`src/rtl/wb_regfile.sv`:
```
// Register file with write-back port, two combinational read ports and a busy-bit scoreboard.
// Optional macro WB_BYPASS_EN forwards same-cycle write-back data to the read ports.
module wb_regfile #(
  parameter int DSIZE = 16,
  parameter int ASIZE = 4
) (
  input  logic                  clk,
  input  logic                  rst,
  input  logic                  wen,
  input  logic [ASIZE-1:0]      waddr,
  input  logic [DSIZE-1:0]      wdata,
  input  logic [ASIZE-1:0]      raddr1,
  input  logic [ASIZE-1:0]      raddr2,
  output logic [DSIZE-1:0]      rdata1,
  output logic [DSIZE-1:0]      rdata2,
  input  logic                  issue_en,
  input  logic [ASIZE-1:0]      issue_addr,
  output logic                  stall,
  output logic [(2**ASIZE)-1:0] busy_vec
);

  localparam int NREG = 2 ** ASIZE;

  logic [DSIZE-1:0] regs_r [NREG];
  logic [NREG-1:0]  busy_r;
  logic [NREG-1:0]  busy_nxt_s;
  logic             hit1_s;
  logic             hit2_s;
  logic             pend1_s;
  logic             pend2_s;
  logic             stall_s;
  logic             issue_accept_s;

  // Read ports, forwarding hits and stall; all outputs held at zero while in reset.
  always_comb begin
`ifdef WB_BYPASS_EN
    hit1_s = wen && (waddr == raddr1) && (raddr1 != {ASIZE{1'b0}});
    hit2_s = wen && (waddr == raddr2) && (raddr2 != {ASIZE{1'b0}});
`else
    hit1_s = 1'b0;
    hit2_s = 1'b0;
`endif
    pend1_s = busy_r[raddr1] && !hit1_s;
    pend2_s = busy_r[raddr2] && !hit2_s;
    if (!rst) begin
      stall_s = 1'b0;
      rdata1  = {DSIZE{1'b0}};
      rdata2  = {DSIZE{1'b0}};
    end else begin
      stall_s = pend1_s || pend2_s;
      rdata1  = hit1_s ? wdata : regs_r[raddr1];
      rdata2  = hit2_s ? wdata : regs_r[raddr2];
    end
  end

  assign stall          = stall_s;
  assign busy_vec       = busy_r;
  assign issue_accept_s = rst && issue_en && !stall_s;

  // Scoreboard next state: write-back clears first so a same-cycle issue to that register wins.
  always_comb begin
    busy_nxt_s = busy_r;
    if (wen) begin
      busy_nxt_s[waddr] = 1'b0;
    end else begin
      busy_nxt_s = busy_nxt_s;
    end
    if (issue_accept_s) begin
      busy_nxt_s[issue_addr] = 1'b1;
    end else begin
      busy_nxt_s = busy_nxt_s;
    end
    busy_nxt_s[0] = 1'b0;
  end

  // Scoreboard state register.
  always_ff @(posedge clk or negedge rst) begin
    if (!rst) begin
      busy_r <= {NREG{1'b0}};
    end else begin
      busy_r <= busy_nxt_s;
    end
  end

  // Register storage; r0 is never written and stays zero.
  always_ff @(posedge clk or negedge rst) begin
    if (!rst) begin
      for (int i = 0; i < NREG; i++) begin
        regs_r[i] <= {DSIZE{1'b0}};
      end
    end else if (wen && (waddr != {ASIZE{1'b0}})) begin
      regs_r[waddr] <= wdata;
    end
  end

endmodule

```
`config.mk`:
```
export PLATFORM = asap7
export DESIGN_NAME = wb_regfile
export DESIGN_NICKNAME = d
export VERILOG_FILES = /design/src/rtl/wb_regfile.sv
export SDC_FILE = /design/constraint.sdc
export NUM_CORES = 1
export LEC_CHECK = 0
export BUFFER_PORTS_ARGS = -buffer_cell BUFx2_ASAP7_75t_R
export CORE_MARGIN = 1
export CORE_UTILIZATION = 25
export CORNER = TC
export CTS_CLUSTER_DIAMETER = 20
export DETAILED_ROUTE_END_ITERATION = 12
export GPL_TIMING_DRIVEN = 0
export PLACE_DENSITY_LB_ADDON = 0.08
export SYNTH_ARGS = -nofsm -noshare
export SYNTH_HDL_FRONTEND = slang
export SYNTH_SLANG_ARGS = --single-unit
```
`constraint.sdc`:
```
# times in ps, capacitances in fF
create_clock -name clk -period 250 [get_ports clk]
set_input_delay 25 -clock clk [delete_from_list [all_inputs] [get_ports clk]]
set_output_delay 25 -clock clk [all_outputs]
set_load 10 [all_outputs]
```
==> impl_metrics.csv, run 1 <==
group,metric,value,unit
sta,slew_viol_final,0,
die,pin_count,85,
critical_path,slowest_stage,"DFFASRHQNx1",
finish,nets,2353,
clock_tree,clk_latency,92,ps
yosys,ys_warn_count,1,
critical_path,endpoint_kind,"output port",
die,start_util,25.3,%
place,hpwlAfterDp,7950,um
yosys,yosysMostFrequentCell,"AO21x1",
sta,setup_tns,-4483,ps
pwr,p_int,2750,uW
sta,max_freq,2610,MHz
drt,drc,0,
sta,worst_slack,-133,ps
yosys,netlist_area,237,um^2
yosys,ys_seq_area_share,40.8,%
critical_path,crit_type,"reg -> out",
outcome,outcome,"finished, violations left",
critical_path,crit_buf_inv,1,
yosys,synth_xor_area_share,0,%
clock_tree,cts-root-buf,"BUFx8",
finish,drive_gt1_share,35.6,%
grt,grt.overflow.total,0,
clock_tree,clock_sinks,255,
drt,wirelength,10900,um
sta,slew_headroom,41.1,%
drt,first_pass_iters,5,
place,routabilityCongestion,0.633,
pwr,leakage,0.207,uW
drt,dr.first_iter.drc_count,605,
pwr,peakVddDrop,5.55,mV
place,port_buffers,81,
sta,skew,8.58,ps
sta,rsz0062_at_grt,"true",
drt,routed_via_density,8.18,
clock_tree,numCtsBuffers,18,
finish,final_core_utilization,30.5,%
finish,regArea,96.7,um^2
pwr,p_sw,1550,uW
finish,nFillCells,4600,
drt,ant_nets,0,
die,die-area,1070,um^2
yosys,synth_adder_area_share,0,%
clock_tree,cts_tree,"built",
drt,vias,21345,
yosys,ys_ff_latch,255,
critical_path,crit_top_cell,"OA211x2",
pwr,pwr-share-comb,37.6,%
finish,n_antenna_cell,0,
clock_tree,cts_buffer_depth,3,
finish,syn_to_final_growth,20.7,%
yosys,synthCells,1839,
yosys,yosys.area.top_type,"DFFASRHQNx1",
critical_path,critical_path_required,225,ps
critical_path,cp_top_family,"compound AO/OA/AOI/OAI gates",
yosys,yosys-top-cells-count,"AO21x1 (315), DFFASRHQNx1 (255), NAND2x1 (235)",
outcome,violations,"negative setup slack",
critical_path,worstPathArrival,358,ps
sta,finalHoldViolCount,0,
clock_tree,htree_levels,1,
die,die_w,32.8,um
place,dpl_cell_area,265,um^2
yosys,synth_compound_area_share,29.7,%
critical_path,cp_cell_sequence,"NAND2x1 > OA211x2 > OR3x1 > OA211x2 > OA21x2 > BUFx6f",
critical_path,max_stage_delay,72,ps
finish,final_area,286,um^2
critical_path,start_kind,"flip-flop",
pwr,clkPwrFrac,25.0,%
grt,grt_max_degree,70,
pwr,power.density,15000,nW/um^2
yosys,synthArstFlopShare,100,%
yosys,synth_comb_area_leader,"compound AO/OA/AOI/OAI gates",
pwr,p_seq_share,37.4,%
critical_path,r2r-start,"busy_vec[13]$_DFF_PN0_",
drt,routedWlPerCell,4.16,um
sta,setup_violations,49,
grt,grt_pass1_vias,17236,
grt,grt_pass1_wl,14200,um
sta,worstMarginPinSlew,188,ps
sta,final_period_minus_worst_setup_slack,383,ps
die,die_height,32.8,um
pwr,swShare,36.1,%
die,rows,113,
die,core_area,937,um^2
yosys,ys_types,27,
sta,fin_crit_sh,153,%
hold_path,hold_path_class,"in -> async",
yosys,synth-simple-area-share,20.8,%
sta,whs,1.14,ps
critical_path,rr_endpoint,"busy_vec[8]$_DFF_PN0_",
critical_path,rrSetupSlack,-52,ps
finish,multiInputGateArea,120,um^2
clock_tree,path_clk_slew,16,ps
critical_path,rr_worst_depth,9,
yosys,synth_top_area_share,40.8,%
flow_run,max_cap_violations,0,
grt,grt_usage,11.7,%
yosys,synth_area_leaders,"DFFASRHQNx1 (41%), AO21x1 (12%), OA211x2 (9.9%)",
yosys,synth_ff_type,"DFFASRHQNx1",
critical_path,crit_fanout,3,
yosys,synth_area_per_cell,0.129,um^2
-- worst register-to-register path: stages, from the launching register on --
cell         delay, ps
DFFASRHQNx1         72
NAND2x1             13
OA211x2             37
OAI21x1             12
AND4x1              33
OA21x2              29
BUFx6f              23
BUFx6f              18
BUFx6f              17
AO32x2              28
-- layout make-up --
type,count,area share [%]
plain buffers,166,5.00
tie cells,256,3.92
clock buffers,27,2.42
multi-input cells,1247,41.9
well taps,283,2.89
repair buffers,204,7.32
flip-flops and latches,255,33.8
clock inverters,4,0.127
inverters,169,2.67
-- worst max-delay path by stage --
stage	slack [ps]	cells past startpoint	to	from
6_report	-133	6	rdata2[4]	regs_r[4]$_DFFE_PN0P_
4_1_cts	-139	6	rdata2[4]	regs_r[20]$_DFFE_PN0P_
3_3_place_gp	-666	5	rdata2[2]	rst
3_5_place_dp	-193	7	rdata2[2]	rst
5_1_grt	-141	7	rdata1[11]	regs_r[27]$_DFFE_PN0P_
2_1_floorplan	-22	7	busy_vec[13]$_DFF_PN0_	busy_vec[4]$_DFF_PN0_
-- layout by cell type (no fill, tap or decap), types with 3 or more instances in the layout --
| cell type | n |
|---|---|
| AND4x1 | 7 |
| AND2x2 | 76 |
| BUFx8 | 9 |
| BUFx3 | 84 |
| AO32x1 | 6 |
| BUFx4f | 13 |
| AO21x1 | 305 |
| OR3x1 | 38 |
| DFFASRHQNx1 | 255 |
| AND3x1 | 47 |
| INVx3 | 4 |
| BUFx12f | 7 |
| INVx1 | 156 |
| NOR2x1 | 155 |
| AO21x2 | 10 |
| BUFx2 | 215 |
| AO32x2 | 8 |
| INVx2 | 10 |
| OA21x2 | 118 |
| BUFx24 | 3 |
| NAND2x1 | 235 |
| OA211x2 | 201 |
| AO221x1 | 35 |
| TIEHIx1 | 255 |
| BUFx6f | 46 |
| BUFx16f | 18 |
-- routing by layer --
metal / wire, um / GRT usage [%] / share of wire (%)
M3: 5450 / 24.9 / 50
M7: 0 / 0 / 0
M5: 227 / 1.72 / 2.1
M6: 1 / 0 / 0.0092
M2: 4220 / 26.9 / 39
M4: 969 / 3.21 / 8.9
-- what timing repair did --
item | in CTS | in global routing
endpoints found under the hold margin | 169 | 0
hold buffers | 53 | 0
pin swaps | 56 | 35
setup buffers | 51 | 15
endpoints found under the setup margin | 57 | 54
cloned | 2 | 1
-- power by group through the flow --
stage	clock network [uW]	logic, uW	registers [uW]
2_1_floorplan	0	1110	1610
3_3_place_gp	0	1420	1650
3_5_place_dp	0	1430	1640
4_1_cts	1080	1580	1610
5_1_grt	1120	1670	1620
6_report	1080	1620	1610
-- logic make-up (layout without fill, tap and decap cells) --
| group | after synthesis | after routing |
|---|---|---|
| AOI/OAI and AO/OA | 686 | 686 |
| buffers and inverters | 335 | 570 |
| DFF | 255 | 255 |
| other | 2 | 256 |
| and+or+nand+nor | 561 | 561 |
-- flip-flops by register name (all words and copies together) (netlist names) --
name,cells
regs_r,240
busy_vec,15
-- metrics by stage --
step	total power [uW]	instances	setup slack (ps)
2_1_floorplan	2720	2093	-22.3
3_3_place_gp	3070	2457	-666
3_5_place_dp	3070	2460	-193
4_1_cts	4280	2597	-139
5_1_grt	4420	2611	-141
6_report	4300	2611	-133
Power figures use the tool's default switching activity.
==> run 2: changes to the inputs <==
Settings changed: ABC_AREA set to 1, HOLD_SLACK_MARGIN set to 12.0, SLEW_MARGIN set to 15.
==> run 2 against run 1 <==
Net effect: the run still ends with negative setup slack unresolved; total power increased by 2.9%; utilization grew 0.32 points; count of clock-buffer cells in the layout shrank 1.
==> impl_metrics.csv, run 2 <==
group,metric,value,unit
yosys,yosysMostFrequentCell,"AO21x1",
clock_tree,cts_buffer_depth,3,
yosys,synthCells,1801,
yosys,synth_ff_type,"DFFASRHQNx1",
clock_tree,numCtsBuffers,18,
pwr,pwr-share-comb,36.3,%
grt,grt_usage,10.6,%
drt,dr.first_iter.drc_count,525,
finish,layout_commonest_cell,"AO21x1",
pwr,swShare,35.9,%
drt,wirelength,9770,um
critical_path,rrSetupSlack,-11,ps
finish,regMostFlops,"regs_r",
sta,setup_tns,-3020,ps
sta,max_freq,2870,MHz
finish,n_antenna_cell,0,
yosys,synth_xor_area_share,0,%
yosys,ys_warn_count,1,
finish,syn_to_final_growth,22.0,%
critical_path,start_kind,"flip-flop",
clock_tree,cts-root-buf,"BUFx8",
yosys,synth_comb_area_leader,"compound AO/OA/AOI/OAI gates",
critical_path,crit_type,"reg -> out",
clock_tree,htree_levels,1,
yosys,yosys.area.top_type,"DFFASRHQNx1",
place,port_buffers,73,
die,start_util,25.3,%
hold_path,hold_path_class,"in -> async",
sta,finalHoldViolCount,0,
die,rows,112,
flow_run,max_cap_violations,0,
finish,largest_reg_flops,240,
drt,routed_via_density,7.89,
yosys,synth_area_per_cell,0.129,um^2
outcome,violations,"negative setup slack",
place,dp_worst_setup_slack,-103,ps
critical_path,critical_path_required,225,ps
sta,final_period_minus_worst_setup_slack,349,ps
grt,grt_max_degree,74,
die,core_area,921,um^2
drt,first_pass_iters,5,
yosys,ys_types,29,
sta,fin_crit_sh,139,%
drt,ant_nets,0,
yosys,synth_top_area_share,41.5,%
critical_path,worstPathArrival,324,ps
sta,setup_violations,48,
yosys,yosys-top-cells-count,"AO21x1 (774), NOR2x1 (256), DFFASRHQNx1 (255)",
yosys,synthArstFlopShare,100,%
outcome,outcome,"finished, violations left",
pwr,p_sw,1590,uW
finish,nets,2355,
yosys,netlist_area,233,um^2
pwr,peakVddDrop,4.59,mV
clock_tree,clock_sinks,255,
yosys,ys_seq_area_share,41.5,%
pwr,clkPwrFrac,23.4,%
yosys,synth_area_leaders,"DFFASRHQNx1 (42%), AO21x1 (29%), NOR2x1 (9.6%)",
pwr,p_int,2840,uW
die,die-area,1060,um^2
sta,worstMarginPinSlew,181,ps
critical_path,rr_endpoint,"busy_vec[10]$_DFF_PN0_",
critical_path,crit_fanout,3,
drt,drc,0,
grt,grt_pass1_vias,17125,
pwr,power.density,15600,nW/um^2
sta,rsz0062_at_grt,"true",
die,pin_count,85,
die,die_w,32.5,um
grt,grt.overflow.total,0,
drt,vias,20588,
yosys,synth_compound_area_share,34.8,%
critical_path,r2r-start,"busy_vec[15]$_DFF_PN0_",
critical_path,endpoint_kind,"output port",
pwr,p_seq_share,40.3,%
finish,layout_common_cells,"AO21x1 (761), DFFASRHQNx1 (255), TIEHIx1 (255), NOR2x1 (254), BUFx2 (247)",
clock_tree,cts_tree,"built",
yosys,ys_ff_latch,255,
clock_tree,path_clk_slew,18,ps
sta,slew_viol_final,0,
die,die_height,32.5,um
drt,routedWlPerCell,3.74,um
yosys,synth-simple-area-share,16.2,%
critical_path,rr_worst_depth,9,
sta,worst_slack,-98.6,ps
yosys,synth_adder_area_share,0,%
grt,grt_pass1_wl,13100,um
finish,drive_gt1_share,22.5,%
finish,nFillCells,4481,
sta,skew,6.73,ps
sta,slew_headroom,43.4,%
clock_tree,clk_latency,90,ps
place,hpwlAfterDp,7030,um
pwr,leakage,0.193,uW
place,routabilityCongestion,0.597,
run 2: cell type report:
class                      instances  area [um^2]  area share (%)
inverter                          49         2.62           0.924
clock buffer                      26         6.58            2.32
timing repair buffer             244         23.1            8.15
buffer                           185         16.1            5.66
clock inverter                     4        0.350           0.123
tie                              256         11.2            3.94
multi-input combinational       1310          119            41.9
sequential                       255         96.7            34.0
tap                              281         8.19            2.89
run 2: cells by family (layout without fill, tap and decap cells):
| kind of cell | count (synthesis) | count (layout) |
|---|---|---|
| AO/OA/AOI/OAI | 884 | 884 |
| AND/OR/NAND/NOR | 426 | 426 |
| flip-flops | 255 | 255 |
| buffers and inverters | 234 | 508 |
| other | 2 | 256 |
run 2: worst max-delay path by stage:
stage	startpoint	to	slack [ps]	depth (start not counted)
after floorplan	busy_vec[14]$_DFF_PN0_	busy_vec[10]$_DFF_PN0_	-3	9
after global routing	regs_r[63]$_DFFE_PN0P_	rdata2[15]	-108	6
after global placement	rst	rdata2[6]	-753	5
after detailed placement	raddr2[1]	rdata2[14]	-103	9
final	regs_r[12]$_DFFE_PN0P_	rdata1[12]	-99	6
after CTS	regs_r[127]$_DFFE_PN0P_	rdata2[15]	-101	6
run 2: timing repair:
action | 4_1_cts | 5_1_grt
hold buffers | 93 | 0
pin swaps | 89 | 51
cloned | 0 | 1
setup buffers | 43 | 31
endpoints found under the setup margin | 43 | 59
hold endpoints to repair | 394 | 0
run 2: worst max-delay path: stages (launching register included):
cell,delay (ps)
DFFASRHQNx1,73
AO21x1,28
AO21x1,22
AO21x1,23
AO21x1,26
AOI21x1,23
BUFx6f,32
run 2: power by group through the flow:
stage	clock [uW]	sequential (uW)	combinational [uW]
2_1_floorplan	0	1740	1150
3_3_place_gp	0	1820	1370
3_5_place_dp	0	1810	1390
4_1_cts	1050	1780	1540
5_1_grt	1090	1800	1670
6_report	1040	1780	1610
run 2: layer usage:
layer | global-route usage (%) | vias to the layer above | routed length, um | part of all wire (%)
M1 | - | 6956 | - | -
M2 | 25.8 | 12105 | 4000 | 41
M3 | 21.6 | 1402 | 4690 | 48
M4 | 2.97 | 123 | 901 | 9.2
M5 | 1.23 | 2 | 174 | 1.8
M6 | 0 | 0 | 1 | 0.010
M7 | 0 | - | 0 | 0
run 2: metrics by stage:
step	instances	utilization [%]	hold slack, ps	instance area (um^2)	power, uW
floorplan	2055	-	3.84	245	2890
global placement	2409	28.1	58.8	259	3190
detailed placement	2412	28.3	37.0	260	3190
CTS	2578	30.5	12.5	280	4370
global route	2610	30.8	15.1	284	4560
finish	2610	30.8	14.0	284	4430
==> run 3: changes to the inputs <==
Settings changed: CORE_ASPECT_RATIO set to 0.6.
==> run 3 against run 2 <==
Net effect: the flow still finishes with violations (negative setup slack); routed wire length grew 3.8%; non-clock buffer count grew 15; die area is 0.38% higher; flip-flop and latch count unchanged; clock skew is 4.1 ps lower; cell area about the same; utilization shrank 0.11 points; combinational power rose by 2%; largest cell class unchanged; largest power group unchanged.
==> impl_metrics.csv, run 3 (synthesized netlist as in run 2, its figures left out) <==
group,metric,value,unit
sta,final_period_minus_worst_setup_slack,343,ps
grt,grt_usage,11.2,%
die,die_height,25.6,um
finish,multiInputGateArea,119,um^2
drt,vias,21559,
clock_tree,path_clk_slew,22,ps
critical_path,crit_type,"reg -> out",
outcome,violations,"negative setup slack",
sta,setup_tns,-2929,ps
finish,regArea,96.7,um^2
critical_path,cp_top_family,"compound AO/OA/AOI/OAI gates",
critical_path,crit_buf_inv,1,
critical_path,max_stage_delay,66,ps
critical_path,rr_worst_depth,10,
critical_path,worstPathArrival,318,ps
sta,slew_headroom,39.3,%
grt,grt.overflow.total,0,
critical_path,endpoint_kind,"output port",
finish,nets,2368,
finish,syn_to_final_growth,21.9,%
outcome,outcome,"finished, violations left",
sta,finalHoldViolCount,0,
pwr,leakage,0.196,uW
grt,grt_pass1_wl,13500,um
finish,n_antenna_cell,0,
grt,grt_max_degree,63,
sta,rsz0062_at_grt,"true",
critical_path,crit_top_cell,"AO21x1",
place,routabilityCongestion,0.606,
flow_run,max_cap_violations,0,
sta,worstMarginPinSlew,194,ps
finish,final_area,284,um^2
drt,wl_m2,4930,um
sta,skew,2.65,ps
finish,nFillCells,4580,
critical_path,critical_path_required,225,ps
finish,drive_gt1_share,22.8,%
finish,regMostFlops,"regs_r",
drt,dr.first_iter.drc_count,510,
finish,layout_commonest_cell,"AO21x1",
sta,max_freq,2920,MHz
drt,wl_m4,953,um
die,die_w,41.4,um
critical_path,crit_cells,6,
critical_path,cp_cell_sequence,"AO21x1 > AO21x1 > AO21x1 > AO21x1 > AOI21x1 > BUFx6f",
drt,routed_via_density,8.42,
sta,fin_crit_sh,137,%
die,die-area,1060,um^2
sta,worst_slack,-93.0,ps
sta,setup_violations,49,
clock_tree,cts-root-buf,"BUFx8",
die,start_util,25.2,%
drt,routedWlPerCell,3.97,um
place,dp_worst_setup_slack,-102,ps
clock_tree,clock_sinks,255,
critical_path,slowest_stage,"DFFASRHQNx1",
critical_path,crit_fanout,3,
place,hpwlAfterDp,7510,um
finish,largest_reg_flops,240,
critical_path,start_kind,"flip-flop",
drt,wirelength,10100,um
place,port_buffers,73,
die,core_area,923,um^2
sta,slew_viol_final,0,
drt,wl_m3,4120,um
clock_tree,htree_levels,1,
drt,first_pass_iters,4,
clock_tree,clk_latency,93,ps
die,rows,87,
grt,grt_pass1_vias,17435,
finish,layout_common_cells,"AO21x1 (767), DFFASRHQNx1 (255), TIEHIx1 (255), NOR2x1 (254), BUFx2 (244)",
drt,drc,0,
clock_tree,numCtsBuffers,16,
pwr,peakVddDrop,4.86,mV
clock_tree,cts_buffer_depth,3,
pwr,power.density,15600,nW/um^2
hold_path,hold_path_depth,5,
place,dpl_cell_area,259,um^2
hold_path,hold_path_class,"in -> reg",
drt,ant_nets,0,
clock_tree,cts_tree,"built",
die,pin_count,85,
run 3: worst reg2reg max path, delay by kind of cell, from the launching register on:
kind            cells  stage delay (ps)
flops               1               75
simple gates        4               61
buf+inv             3               61
compound gates      3               43
run 3: metrics by stage:
step	power (uW)	cells	hold WS [ps]	util [%]
2_1_floorplan	2890	2055	3.84	-
6_report	4440	2559	14.8	30.7
3_3_place_gp	3200	2346	58.9	27.8
5_1_grt	4570	2559	14.0	30.7
3_5_place_dp	3200	2350	31.1	28.0
4_1_cts	4390	2529	12.5	30.4
run 3: final timing paths:
kind	startpoint	endpoint	slack, ps
min reg2reg	busy_vec[6]$_DFF_PN0_	busy_vec[6]$_DFF_PN0_	76
min	wdata[10]	regs_r[42]$_DFFE_PN0P_	15
max reg2reg	busy_vec[8]$_DFF_PN0_	busy_vec[13]$_DFF_PN0_	-7
max in group asynchronous	rst	regs_r[183]$_DFFE_PN0P_	14
max	regs_r[67]$_DFFE_PN0P_	rdata2[3]	-93
min in group asynchronous	rst	regs_r[96]$_DFFE_PN0P_	17
run 3: what timing repair did:
item,4_1_cts,5_1_grt
setup buffers,57,31
hold buffers,94,2
hold endpoints to repair,370,5
setup endpoints to repair,53,82
pin swaps,61,68
gates cloned,1,0
run 3: area by class of cell:
type / instances / area share (%)
Clock buffer: 26 / 2.33
Tap cell: 218 / 2.24
Buffer: 185 / 5.67
Multi-Input combinational cell: 1310 / 41.9
Timing Repair Buffer: 259 / 8.84
Sequential cell: 255 / 34.1
Clock inverter: 1 / 0.0257
Inverter: 49 / 0.941
Tie cell: 256 / 3.95
run 3: metal layers:
layer  part of all wire, %  vias up  global-route usage, %
M7                       0        -                      0
M6                   0.069        0                      0
M5                     1.3       10                  0.941
M4                     9.4      133                   2.88
M3                      41     1809                   19.0
M2                      49    12626                   31.9
M1                       -     6981                      -
run 3: power by group:
part / total (uW) / internal (uW) / switching [uW]
Sequential: 1770 / 1460 / 318
Clock: 1010 / 550 / 464
Combinational: 1650 / 850 / 796
